## config.mk

```make
export PLATFORM = ihp-sg13g2
export DESIGN_NAME = serial_subtractor_flat
export DESIGN_NICKNAME = d
export VERILOG_FILES = /design/src/rtl/sub_pkg.sv /design/src/rtl/serial_subtractor_if.sv /design/src/rtl/full_subtractor.sv /design/src/rtl/serial_subtractor.sv /design/src/flat_wrapper.sv
export SDC_FILE = /design/constraint.sdc
export NUM_CORES = 1
export LEC_CHECK = 0
export ABC_AREA = 1
export BUFFER_PORTS_ARGS = -buffer_cell sg13g2_buf_2
export CORE_MARGIN = 20
export CORE_UTILIZATION = 45
export DETAILED_ROUTE_END_ITERATION = 6
export PLACE_DENSITY = 0.67
export SYNTH_ARGS = -nofsm -noshare
export SYNTH_HDL_FRONTEND = slang
export SYNTH_SLANG_ARGS = --single-unit
```

## constraint.sdc

```tcl
create_clock -name clk -period 1.3 [get_ports clk]
set_input_delay 0.13 -clock clk [delete_from_list [all_inputs] [get_ports clk]]
set_output_delay 0.13 -clock clk [all_outputs]
set_load 0.02 [all_outputs]
```

## src/rtl/sub_pkg.sv

```systemverilog
// Shared types and constants for the bit-serial subtractor.
// Holds the FSM state type, the default operand width and the counter sizing helper.
package sub_pkg;

  typedef enum logic [1:0] {
    IDLE  = 2'd0,
    SHIFT = 2'd1,
    DONE  = 2'd2
  } state_t;

  localparam int DEF_WIDTH = 4;

  // Counter must be able to hold the value WIDTH itself.
  function automatic int cnt_width(input int width);
    return $clog2(width + 1);
  endfunction

endpackage

```

## src/rtl/serial_subtractor_if.sv

```systemverilog
// Start/ready/valid handshake plus operand and result bundle for serial_subtractor.
interface serial_subtractor_if
  import sub_pkg::*;
#(
  parameter int WIDTH = DEF_WIDTH
);

  logic             start;
  logic [WIDTH-1:0] a;
  logic [WIDTH-1:0] b;
  logic             ready;
  logic             busy;
  logic             valid;
  logic [WIDTH-1:0] diff;
  logic             borrow;
  logic             ovf;

  modport master (
    output start, a, b,
    input  ready, busy, valid, diff, borrow, ovf
  );

  modport slave (
    input  start, a, b,
    output ready, busy, valid, diff, borrow, ovf
  );

endinterface

```

## src/rtl/full_subtractor.sv

```systemverilog
// Combinational one-bit full-subtractor cell: d = x - y - bin, bout is the borrow out.
module full_subtractor (
  input  logic x,
  input  logic y,
  input  logic bin,
  output logic d,
  output logic bout
);

  assign d    = x ^ y ^ bin;
  assign bout = (~x & y) | (~(x ^ y) & bin);

endmodule

```

## src/rtl/serial_subtractor.sv

```systemverilog
// Bit-serial a - b, LSB first, through one full-subtractor cell.
// Results are registered on the last shift and held until the next completed operation.
module serial_subtractor
  import sub_pkg::*;
#(
  parameter int WIDTH = DEF_WIDTH
) (
  input  logic                clk,
  input  logic                rst_n,
  serial_subtractor_if.slave  bus
);

  localparam int CW = cnt_width(WIDTH);

  state_t           state_q, state_d;
  logic [WIDTH-1:0] a_sh_q, a_sh_d;
  logic [WIDTH-1:0] b_sh_q, b_sh_d;
  logic [WIDTH-1:0] res_q, res_d;
  logic             br_q, br_d;
  logic [CW-1:0]    cnt_q, cnt_d;
  logic             a_msb_q, a_msb_d;
  logic             b_msb_q, b_msb_d;
  logic [WIDTH-1:0] diff_q, diff_d;
  logic             borrow_q, borrow_d;
  logic             ovf_q, ovf_d;

  logic fs_d;
  logic fs_bout;

  full_subtractor u_fs (
    .x    (a_sh_q[0]),
    .y    (b_sh_q[0]),
    .bin  (br_q),
    .d    (fs_d),
    .bout (fs_bout)
  );

  // NOTE: every variable is given its hold value first so no path can infer a latch.
  always_comb begin
    state_d  = state_q;
    a_sh_d   = a_sh_q;
    b_sh_d   = b_sh_q;
    res_d    = res_q;
    br_d     = br_q;
    cnt_d    = cnt_q;
    a_msb_d  = a_msb_q;
    b_msb_d  = b_msb_q;
    diff_d   = diff_q;
    borrow_d = borrow_q;
    ovf_d    = ovf_q;

    case (state_q)
      IDLE: begin
        if (bus.start) begin
          a_sh_d  = bus.a;
          b_sh_d  = bus.b;
          br_d    = 1'b0;
          cnt_d   = '0;
          a_msb_d = bus.a[WIDTH-1];
          b_msb_d = bus.b[WIDTH-1];
          state_d = SHIFT;
        end
      end
      SHIFT: begin
        a_sh_d = a_sh_q >> 1;
        b_sh_d = b_sh_q >> 1;
        res_d  = {fs_d, res_q[WIDTH-1:1]};
        br_d   = fs_bout;
        cnt_d  = cnt_q + CW'(1);
        // Last shift: publish the result on the same edge that enters DONE.
        if (cnt_q == CW'(WIDTH - 1)) begin
          state_d  = DONE;
          diff_d   = {fs_d, res_q[WIDTH-1:1]};
          borrow_d = fs_bout;
          ovf_d    = (a_msb_q != b_msb_q) && (fs_d != a_msb_q);
        end
      end
      DONE:    state_d = IDLE;
      default: state_d = IDLE;
    endcase
  end

  // NOTE: sequential state uses <= so every flop samples pre-edge values.
  always_ff @(posedge clk) begin
    if (!rst_n) begin
      state_q  <= IDLE;
      a_sh_q   <= '0;
      b_sh_q   <= '0;
      res_q    <= '0;
      br_q     <= 1'b0;
      cnt_q    <= '0;
      a_msb_q  <= 1'b0;
      b_msb_q  <= 1'b0;
      diff_q   <= '0;
      borrow_q <= 1'b0;
      ovf_q    <= 1'b0;
    end else begin
      state_q  <= state_d;
      a_sh_q   <= a_sh_d;
      b_sh_q   <= b_sh_d;
      res_q    <= res_d;
      br_q     <= br_d;
      cnt_q    <= cnt_d;
      a_msb_q  <= a_msb_d;
      b_msb_q  <= b_msb_d;
      diff_q   <= diff_d;
      borrow_q <= borrow_d;
      ovf_q    <= ovf_d;
    end
  end

  assign bus.ready  = (state_q == IDLE);
  assign bus.busy   = (state_q == SHIFT);
  assign bus.valid  = (state_q == DONE);
  assign bus.diff   = diff_q;
  assign bus.borrow = borrow_q;
  assign bus.ovf    = ovf_q;

endmodule

```

## src/flat_wrapper.sv

```systemverilog
// flat-port wrapper written by rule: the top's interface ports become plain ports
module serial_subtractor_flat import sub_pkg::*;
#(
  parameter int WIDTH = DEF_WIDTH
)
  (clk, rst_n, bus_start, bus_a, bus_b, bus_ready, bus_busy, bus_valid, bus_diff, bus_borrow, bus_ovf);
  serial_subtractor_if #(.WIDTH(WIDTH)) bus_i ();
  input  logic clk;
  input  logic rst_n;
  input wire logic [$bits(bus_i.start)-1:0] bus_start;
  input wire logic [$bits(bus_i.a)-1:0] bus_a;
  input wire logic [$bits(bus_i.b)-1:0] bus_b;
  output wire logic [$bits(bus_i.ready)-1:0] bus_ready;
  output wire logic [$bits(bus_i.busy)-1:0] bus_busy;
  output wire logic [$bits(bus_i.valid)-1:0] bus_valid;
  output wire logic [$bits(bus_i.diff)-1:0] bus_diff;
  output wire logic [$bits(bus_i.borrow)-1:0] bus_borrow;
  output wire logic [$bits(bus_i.ovf)-1:0] bus_ovf;
  assign bus_i.start = bus_start;
  assign bus_i.a = bus_a;
  assign bus_i.b = bus_b;
  assign bus_ready = bus_i.ready;
  assign bus_busy = bus_i.busy;
  assign bus_valid = bus_i.valid;
  assign bus_diff = bus_i.diff;
  assign bus_borrow = bus_i.borrow;
  assign bus_ovf = bus_i.ovf;
  serial_subtractor #(.WIDTH(WIDTH)) u_core (.clk(clk), .rst_n(rst_n), .bus(bus_i));
endmodule
```

==> results of run 1 <==
## routing by layer
metal | GRT usage [%] | share of wire [%]
Metal2 | 11.6 | 53
Metal3 | 6.96 | 44
Metal4 | 0 | 2.5
Metal5 | 0 | 0
## path summary, 6_finish.rpt
kind	from	to	cells past startpoint
worst max-delay path	u_core.state_q[0]	bus_busy	4
worst min-delay path	bus_a[2]	u_core.a_sh_q[2]	3
worst max register to register	u_core.state_q[0]	u_core.bus.diff[2]	6
worst min register to register	u_core.bus.diff[3]	u_core.bus.diff[3]	2
## flip-flops by register name (all words and copies together), names as in the netlist, 2 cells and up
register         flops
u_core.bus.diff      4
u_core.res_q         3
u_core.a_sh_q        4
u_core.state_q       2
u_core.b_sh_q        4
u_core.cnt_q         3
## per-stage QoR
step | area, um^2 | setup WS [ns] | instances
finish | 2500 | 0.159 | 180
global route | 2500 | 0.0511 | 180
CTS | 2500 | 0.140 | 180
detailed placement | 2440 | 0.307 | 172
global placement | 2440 | 0.320 | 172
floorplan | 2260 | 0.496 | 152
## logic make-up (layout without fill, tap and decap cells)
logic type | after synthesis | after routing | synth area share (%)
buf+inv | 20 | 48 | 6.17
other cells | 1 | 25 | 0.348
flops | 25 | 25 | 58.7
compound gates | 36 | 36 | 16.4
simple gates | 46 | 46 | 18.3
## layout make-up
| cell class | instances | area [um^2] |
|---|---|---|
| Inverter | 16 | 96.2 |
| Timing Repair Buffer | 24 | 209 |
| Sequential cell | 25 | 1220 |
| Clock buffer | 5 | 45.4 |
| Clock inverter | 3 | 16.3 |
| Multi-Input combinational cell | 82 | 726 |
| Fill cell | 263 | 1850 |
| Tie cell | 25 | 181 |
## worst register-to-register path, stage by stage (launching register included)
cell      delay [ns]
dfrbpq_1        0.27
nand2_2         0.14
inv_2           0.08
nand2_2         0.14
nor2_2          0.11
inv_2           0.06
o21ai_1         0.09
## power by group through the flow
| stage | clock network (mW) | registers [mW] | logic (mW) |
|---|---|---|---|
| 6_report | 0.255 | 1.08 | 0.0950 |
| 5_1_grt | 0.287 | 1.08 | 0.108 |
| 4_1_cts | 0.265 | 1.08 | 0.0944 |
| 3_5_place_dp | 0 | 1.10 | 0.0938 |
| 3_3_place_gp | 0 | 1.10 | 0.0923 |
| 2_1_floorplan | 0 | 1.10 | 0.0653 |
## cells in the final DEF, fill, tap and decap left out
cell	Yosys	layout
dfrbpq_1	25	25
tiehi	1	25
buf_2	2	24
nand2_1	22	22
a21oi_1	19	19
inv_1	13	16
o21ai_1	12	12
nand3_1	6	6
nor2_1	5	5
nor2b_1	5	5
buf_1	2	5
a22oi_1	3	3
nand2_2	2	2
inv_2	2	2
nor2_2	2	2
nand2b_1	2	2
a221oi_1	2	2
inv_4	1	1
nor3_2	1	1
nor3_1	1	1
==> impl_metrics.py, run 1 <==
metrics = {
    "status": {
        "status": "completed",
    },
    "timing": {
        "slew_viol_final": 0,
        "clock.fmax_mhz": 876,
        "drv_fanout": 0,
        "hold_ws_ns": 0.0916,
        "slew_headroom_pct": 89.1,
        "fin_crit_sh_pct": 87.8,
        "setup_viol_count_final": 0,
        "fin_setup_tns_ns": 0,
        "finalHoldViolCount": 0,
        "worst_pin_slew_ns": 0.273,
        "finalCriticalPeriod_ns": 1.14,
        "skew_ns": 0.00405,
        "rsz0062_at_grt": "false",
    },
    "critical_path": {
        "cp_max_fo": 7,
        "critPathBufInv": 3,
        "slowest_delay_ns": 0.27,
        "slowest_stage": "dfrbpq_1",
        "critPathTopFamily": "buffers and inverters",
        "start_kind": "flop",
        "crit_type": "flop to output port",
        "cp.arrival_ns": 1.01,
        "cp.required_ns": 1.17,
        "crit_chain": "nand2_2, inv_2, buf_1, buf_2",
        "reg2reg_slack_ns": 0.27,
        "end_kind": "output port",
    },
    "worst_hold_path": {
        "hold_class": "input pin to flop",
    },
    "power_and_ir_drop": {
        "power_density_mw_per_mm2": 572,
        "switchingPower_mw": 0.244,
        "p_int_mw": 1.18,
        "power_mw": 1.43,
        "ir_drop_v": 0.00642,
        "p_sw_share_pct": 17.1,
        "pwr-share-comb_pct": 6.6,
        "leakage_nw": 121,
        "seqPwrFrac_pct": 75.5,
        "power_frac_clock_pct": 17.8,
    },
    "floorplan": {
        "die_area_mm2": 0.0117,
        "fp.dieH_um": 108,
        "die_w_um": 108,
        "taps": 0,
        "start_util_pct": 48.0,
        "io_pins": 20,
        "placementRows": 17,
        "core-area_mm2": 0.00435,
    },
    "detailed_routing": {
        "first_iter_violations": 59,
        "drt_drc_violations_left": 0,
        "postRouteAntennaNets": 0,
        "wl_metal4_um": 88,
        "first_pass_iters": 4,
        "routed_wl_um": 3470,
        "vias": 936,
        "metal2_length_um": 1850,
        "via_per_inst": 5.20,
        "wl_metal3_um": 1530,
        "wl_per_cell_um": 19.3,
    },
    "clocking": {
        "numCtsBuffers": 5,
        "cts_setup_buffers": 0,
        "clock_sinks": 25,
        "hold_buffers": 0,
        "clk_pin_slew_worst_paths_ns": 0.08,
        "clockBufferDepth": 2,
        "ctsResizeCount": 0,
        "clock_latency_ns": 0.21,
        "cts_root_buf": "buf_2",
        "htreeDepth": 2,
        "cts_tree": "built",
    },
    "place": {
        "gp_congestion": 0.506,
        "dp_hpwl_um": 2690,
        "numPortBuffers": 19,
    },
    "layout": {
        "fin_nets": 190,
        "finalCoreUtilization_pct": 57.4,
        "syn2layout_area_growth_pct": 19.7,
        "drive_gt1_share_pct": 17.8,
        "diodes": 0,
    },
    "logic_synthesis": {
        "ys_seq_area_share_pct": 58.7,
        "yosysTopAreaCell": "dfrbpq_1",
        "syn_area_per_cell_um2": 16.3,
        "netlist.area_leader.share_pct": 58.7,
        "synth-seq-cells": 25,
        "ys_types": 20,
        "yosys-top-cells-count": "dfrbpq_1 (25), nand2_1 (22), a21oi_1 (19)",
        "synth_area_leaders": "dfrbpq_1 (59%), a21oi_1 (8.3%), nand2_1 (7.7%)",
        "yosys_warnings": 1,
        "syn_area_mm2": 0.00209,
        "synth.most_common_cell": "dfrbpq_1",
        "syn_inst": 128,
        "ys.flop_type": "dfrbpq_1",
    },
    "global_route": {
        "grt_pass1_vias": 973,
        "grt_pass1_wl_um": 5780,
        "overflow": 0,
        "antenna_found_initial": 0,
        "grt_max_degree": 9,
        "track_usage_pct": 4.48,
    },
    "run": {
        "drv_cap": 0,
    },
}
No activity file was read; power rests on OpenSTA's default activity.
==> inputs of run 2 (changes only) <==
--- a/config.mk
+++ b/config.mk
@@ -10,7 +10,8 @@
 export CORE_MARGIN = 20
 export CORE_UTILIZATION = 45
 export DETAILED_ROUTE_END_ITERATION = 6
-export PLACE_DENSITY = 0.67
+export GPL_TIMING_DRIVEN = 0
+export PLACE_DENSITY = 0.7
 export SYNTH_ARGS = -nofsm -noshare
 export SYNTH_HDL_FRONTEND = slang
 export SYNTH_SLANG_ARGS = --single-unit
==> constraint.sdc (replaced) <==
create_clock -name clk -period 1 [get_ports clk]
set_input_delay 0.1 -clock clk [delete_from_list [all_inputs] [get_ports clk]]
set_output_delay 0.1 -clock clk [all_outputs]
set_load 0.02 [all_outputs]
==> run 2 against run 1 <==
  * Combinational power is 62% higher
  * Sequential power is 30% higher
  * Global-route usage is 0.078 points higher
  * Critical endpoint unchanged
  * Power is 32% higher
  * Count of clock-buffer cells in the layout stayed put
  * Largest power group unchanged
==> impl_metrics.py, run 2 (same netlist as run 1, synthesis figures left out) <==
metrics = {
    "power_and_ir_drop": {
        "power_mw": 1.88,
        "ir_drop_v": 0.00488,
        "p_sw_share_pct": 17.0,
        "power_frac_clock_pct": 17.3,
        "switchingPower_mw": 0.321,
        "power_density_mw_per_mm2": 711,
        "pwr-share-comb_pct": 8.2,
        "p_int_mw": 1.56,
        "seqPwrFrac_pct": 74.5,
        "leakage_nw": 114,
    },
    "timing": {
        "clock.fmax_mhz": 1070,
        "fin_crit_sh_pct": 93.4,
        "slew_viol_final": 0,
        "slew_headroom_pct": 93.0,
        "hold_ws_ns": 0.0730,
        "finalHoldViolCount": 0,
        "setup_viol_count_final": 0,
        "rsz0062_at_grt": "true",
        "skew_ns": 0.0146,
        "finalCriticalPeriod_ns": 0.934,
        "drv_fanout": 0,
        "worst_pin_slew_ns": 0.176,
    },
    "floorplan": {
        "placementRows": 17,
        "start_util_pct": 48.0,
        "die_area_mm2": 0.0117,
        "io_pins": 20,
        "taps": 0,
        "fp.dieH_um": 108,
        "die_w_um": 108,
        "core-area_mm2": 0.00435,
    },
    "global_route": {
        "overflow": 0,
        "grt_max_degree": 9,
        "track_usage_pct": 4.55,
        "grt_pass1_vias": 1006,
        "grt_pass1_wl_um": 5870,
        "antenna_found_initial": 0,
    },
    "detailed_routing": {
        "drt_drc_violations_left": 0,
        "first_iter_violations": 52,
        "routed_wl_um": 3740,
        "via_per_inst": 5.05,
        "postRouteAntennaNets": 0,
        "vias": 969,
        "wl_per_cell_um": 19.5,
        "first_pass_iters": 4,
    },
    "clocking": {
        "htreeDepth": 2,
        "cts_tree": "built",
        "clock_latency_ns": 0.21,
        "clock_sinks": 25,
        "clockBufferDepth": 2,
        "numCtsBuffers": 5,
        "clk_pin_slew_worst_paths_ns": 0.09,
        "cts_root_buf": "buf_2",
    },
    "critical_path": {
        "cp_max_fo": 8,
        "cp.arrival_ns": 0.83,
        "end_kind": "output port",
        "crit_type": "flop to output port",
        "r2r-end": "u_core.b_sh_q[0]",
        "start_kind": "flop",
        "cp.required_ns": 0.90,
        "reg2reg_slack_ns": 0.09,
        "r2r_start": "u_core.state_q[0]",
        "worst-r2r-cell-count": 7,
    },
    "layout": {
        "nFillCells": 253,
        "stdcell_area_mm2": 0.00265,
        "layout_common_cells": "buf_2 (25), tiehi (25), dfrbpq_1 (23), nand2_1 (22), a21oi_1 (19)",
        "fin_nets": 202,
        "diodes": 0,
        "finalCoreUtilization_pct": 60.9,
        "syn2layout_area_growth_pct": 27.0,
        "drive_gt1_share_pct": 20.8,
    },
    "worst_hold_path": {
        "whs_path_depth": 3,
        "min_from": "bus_a[0]",
        "hold_path_end": "u_core.a_sh_q[0]",
        "hold_class": "input pin to flop",
    },
    "place": {
        "gp_congestion": 0.488,
        "dp_hpwl_um": 2840,
        "dpl_cell_area_mm2": 0.00246,
        "numPortBuffers": 19,
    },
    "run": {
        "drv_cap": 0,
    },
    "status": {
        "status": "completed",
    },
}
==> run 2: changes by cell type in the layout (fill, tap and decap cells not counted), sizes merged <==
| cell | previous run | this run |
|---|---|---|
| buf | 29 | 41 |
==> run 2: how the worst max path moves through the flow <==
| stage | startpoint | endpoint | slack, ns | depth (start not counted) |
|---|---|---|---|---|
| global placement | u_core.state_q[0] | u_core.bus.diff[1] | 0.05 | 6 |
| CTS | u_core.state_q[0] | u_core.b_sh_q[0] | 0.007 | 7 |
| global route | u_core.state_q[0] | bus_busy | -0.006 | 5 |
| detailed placement | u_core.state_q[0] | u_core.b_sh_q[1] | -0.07 | 6 |
| finish | u_core.state_q[0] | bus_busy | 0.07 | 5 |
| floorplan | u_core.state_q[0] | u_core.b_sh_q[1] | 0.20 | 5 |
==> run 2: per-layer routing <==
layer   global-route usage (%)  wire, um  vias up
Metal4                       0        68        0
Metal1                       -         -      542
Metal2                    12.0      2120      411
Metal3                    6.93      1550       16
Metal5                       0         0        -
==> run 2: stage by stage <==
step	setup TNS [ns]	setup slack, ns	cells
finish	0	0.0661	192
global route	-0.0102	-0.00594	192
CTS	0	0.00660	186
detailed placement	-0.266	-0.0745	175
global placement	0	0.0469	171
floorplan	0	0.196	152
==> run 2: area by class of cell <==
cell class                      count  area, um^2  area share, %
Buffer                              4        32.7           1.23
Clock buffer                        5        45.4           1.71
Clock inverter                      3        16.3          0.616
Inverter                           16        98.0           3.70
Multi-Input combinational cell     82         726           27.4
Sequential cell                    25        1230           46.4
Tie cell                           25         181           6.85
Timing Repair Buffer               32         321           12.1
==> run 2: worst max-delay path: stages, from the launching register on <==
cell      delay (ns)
dfrbpq_2        0.25
nand2_2         0.07
inv_2           0.04
buf_2           0.10
buf_8           0.09
buf_8           0.07
==> run 2: power by group through the flow <==
| stage | registers (mW) | logic, mW | clock network [mW] |
|---|---|---|---|
| floorplan | 1.43 | 0.0848 | 0 |
| global placement | 1.43 | 0.120 | 0 |
| detailed placement | 1.43 | 0.128 | 0 |
| CTS | 1.40 | 0.134 | 0.339 |
| global route | 1.40 | 0.170 | 0.378 |
| finish | 1.40 | 0.154 | 0.326 |
==> run 2: timing repair <==
action / 4_1_cts / 5_1_grt
setup buffers: 3 / 6
pin swaps: 1 / 2
hold buffers: 0 / 0
setup endpoints to repair: 14 / 12
gates resized for setup: 5 / 4
==> inputs of run 3 (changes only) <==
--- a/config.mk
+++ b/config.mk
@@ -8,10 +8,10 @@
 export ABC_AREA = 1
 export BUFFER_PORTS_ARGS = -buffer_cell sg13g2_buf_2
 export CORE_MARGIN = 20
-export CORE_UTILIZATION = 45
+export CORE_UTILIZATION = 49
 export DETAILED_ROUTE_END_ITERATION = 6
 export GPL_TIMING_DRIVEN = 0
-export PLACE_DENSITY = 0.7
+export PLACE_DENSITY = 0.75
 export SYNTH_ARGS = -nofsm -noshare
 export SYNTH_HDL_FRONTEND = slang
 export SYNTH_SLANG_ARGS = --single-unit
==> run 3 against run 2 <==
  * Combinational power shrank 7%
  * Register-to-register slack lost 0.02 ns
  * Largest power group unchanged
  * Cell area shrank 1.6%
  * Core utilization grew 5.6 points
  * Critical endpoint is now u_core.cnt_q[2]
  * Fmax grew 0.76%
  * Count of clock-buffer cells in the layout is the same
  * Critical path depth grew 1
  * First-iteration DRC count grew 5.8%
==> impl_metrics.py, run 3 (same netlist as run 1, synthesis figures left out) <==
metrics = {
    "detailed_routing": {
        "routed_wl_um": 3740,
        "via_per_inst": 5.17,
        "vias": 988,
        "wl_metal3_um": 1580,
        "wl_metal4_um": 74,
        "top_layer": "Metal4",
        "metal2_length_um": 2090,
        "first_iter_violations": 55,
        "drt_drc_violations_left": 0,
        "wl_per_cell_um": 19.6,
        "postRouteAntennaNets": 0,
        "first_pass_iters": 4,
    },
    "timing": {
        "setup_viol_count_final": 0,
        "clock.fmax_mhz": 1080,
        "slew_headroom_pct": 93.6,
        "drv_fanout": 0,
        "finalCriticalPeriod_ns": 0.927,
        "worst_pin_slew_ns": 0.160,
        "skew_ns": 0.00986,
        "finalHoldViolCount": 0,
        "slew_viol_final": 0,
        "fin_crit_sh_pct": 92.7,
    },
    "global_route": {
        "grt_pass1_wl_um": 5880,
        "track_usage_pct": 4.96,
        "grt_max_degree": 9,
        "antenna_found_initial": 0,
        "grt_pass1_vias": 986,
        "overflow": 0,
    },
    "place": {
        "gp_congestion": 0.493,
        "numPortBuffers": 19,
        "dp_hpwl_um": 2860,
    },
    "power_and_ir_drop": {
        "pwr-share-comb_pct": 7.6,
        "power_mw": 1.87,
        "p_int_mw": 1.55,
        "power_frac_clock_pct": 17.2,
        "power_density_mw_per_mm2": 717,
        "switchingPower_mw": 0.314,
        "seqPwrFrac_pct": 75.2,
        "ir_drop_v": 0.00543,
        "leakage_nw": 94.3,
        "p_sw_share_pct": 16.8,
    },
    "layout": {
        "drive_gt1_share_pct": 20.9,
        "layout_common_cells": "buf_2 (28), tiehi (25), dfrbpq_1 (23), nand2_1 (22), a21oi_1 (19)",
        "layout_commonest_cell": "buf_2",
        "syn2layout_area_growth_pct": 25.0,
        "fin_nets": 201,
        "finalCoreUtilization_pct": 66.5,
        "diodes": 0,
    },
    "floorplan": {
        "taps": 0,
        "placementRows": 16,
        "die_area_mm2": 0.0111,
        "io_pins": 20,
        "core-area_mm2": 0.00392,
        "fp.dieH_um": 105,
        "die_w_um": 105,
        "start_util_pct": 53.2,
    },
    "clocking": {
        "cts_root_buf": "buf_2",
        "clock_sinks": 25,
        "cts_tree": "built",
        "htreeDepth": 2,
        "clk_pin_slew_worst_paths_ns": 0.08,
        "clockBufferDepth": 2,
        "clock_latency_ns": 0.21,
        "hold_buffers": 0,
        "numCtsBuffers": 5,
    },
    "worst_hold_path": {
        "whs_path_depth": 3,
        "hold_class": "input pin to flop",
    },
    "critical_path": {
        "cp.required_ns": 1.09,
        "crit_type": "flop to flop",
        "cp.arrival_ns": 1.02,
        "worst-r2r-cell-count": 6,
        "end_kind": "flop",
        "start_kind": "flop",
        "cp_max_fo": 8,
    },
    "run": {
        "drv_cap": 0,
    },
    "status": {
        "status": "completed",
    },
}
-- run 3: cell types whose count changed in the layout (fill, tap and decap cells not counted) --
cell   before  now
buf_1      12   11
buf_8       3    1
buf_2      25   28
buf_4       1    0
-- run 3: final timing paths --
kind / start / endpoint / slack (ns)
setup / recovery: u_core.state_q[0] / u_core.cnt_q[2] / 0.07
hold / removal: bus_a[2] / u_core.a_sh_q[2] / 0.06
setup reg to reg: u_core.state_q[0] / u_core.cnt_q[2] / 0.07
hold reg to reg: u_core.res_q[1] / u_core.res_q[1] / 0.31
-- run 3: per-layer routing --
layer	global-route usage [%]	vias to the layer above
Metal1	-	538
Metal2	12.8	438
Metal3	7.67	12
Metal4	0	0
Metal5	0	-
-- run 3: through the flow --
step / instances / setup TNS [ns] / cell area, um^2 / hold WS [ns] / setup WS, ns
global route: 191 / -0.00389 / 2610 / 0.0587 / -0.00389
detailed placement: 175 / -0.240 / 2460 / 0.286 / -0.0528
finish: 191 / 0 / 2610 / 0.0622 / 0.0732
global placement: 171 / 0 / 2430 / 0.277 / 0.0552
CTS: 183 / 0 / 2530 / 0.0594 / 0.0404
floorplan: 152 / 0 / 2260 / 0.209 / 0.196
-- run 3: layout make-up --
cell class                      instances  area [um^2]
Clock buffer                            5         45.4
Clock inverter                          3         16.3
Multi-Input combinational cell         82          726
Tie cell                               25          181
Buffer                                  4         32.7
Inverter                               16         98.0
Timing Repair Buffer                   31          279
Fill cell                             194         1310
Sequential cell                        25         1230
-- run 3: worst max-delay path, cell delays in order (launching register included) --
cell and delay [ns]:
dfrbpq_2 0.23, o21ai_1 0.10, buf_2 0.10, buf_2 0.12, a21oi_1 0.06, nand2b_1 0.11
a21oi_1 0.08
-- run 3: timing repair --
item | in CTS | in global routing
setup buffers | 0 | 8
cloned | 0 | 0
gates resized for setup | 4 | 1
endpoints found under the setup margin | 12 | 15
pin swaps | 0 | 3
-- run 3: power by group through the flow --
stage                     clock network, mW  registers, mW  logic [mW]
after floorplan                           0           1.43      0.0848
after global routing                  0.362           1.40       0.161
after CTS                             0.329           1.40       0.130
after detailed placement                  0           1.43       0.127
final                                 0.321           1.41       0.143
after global placement                    0           1.43       0.119
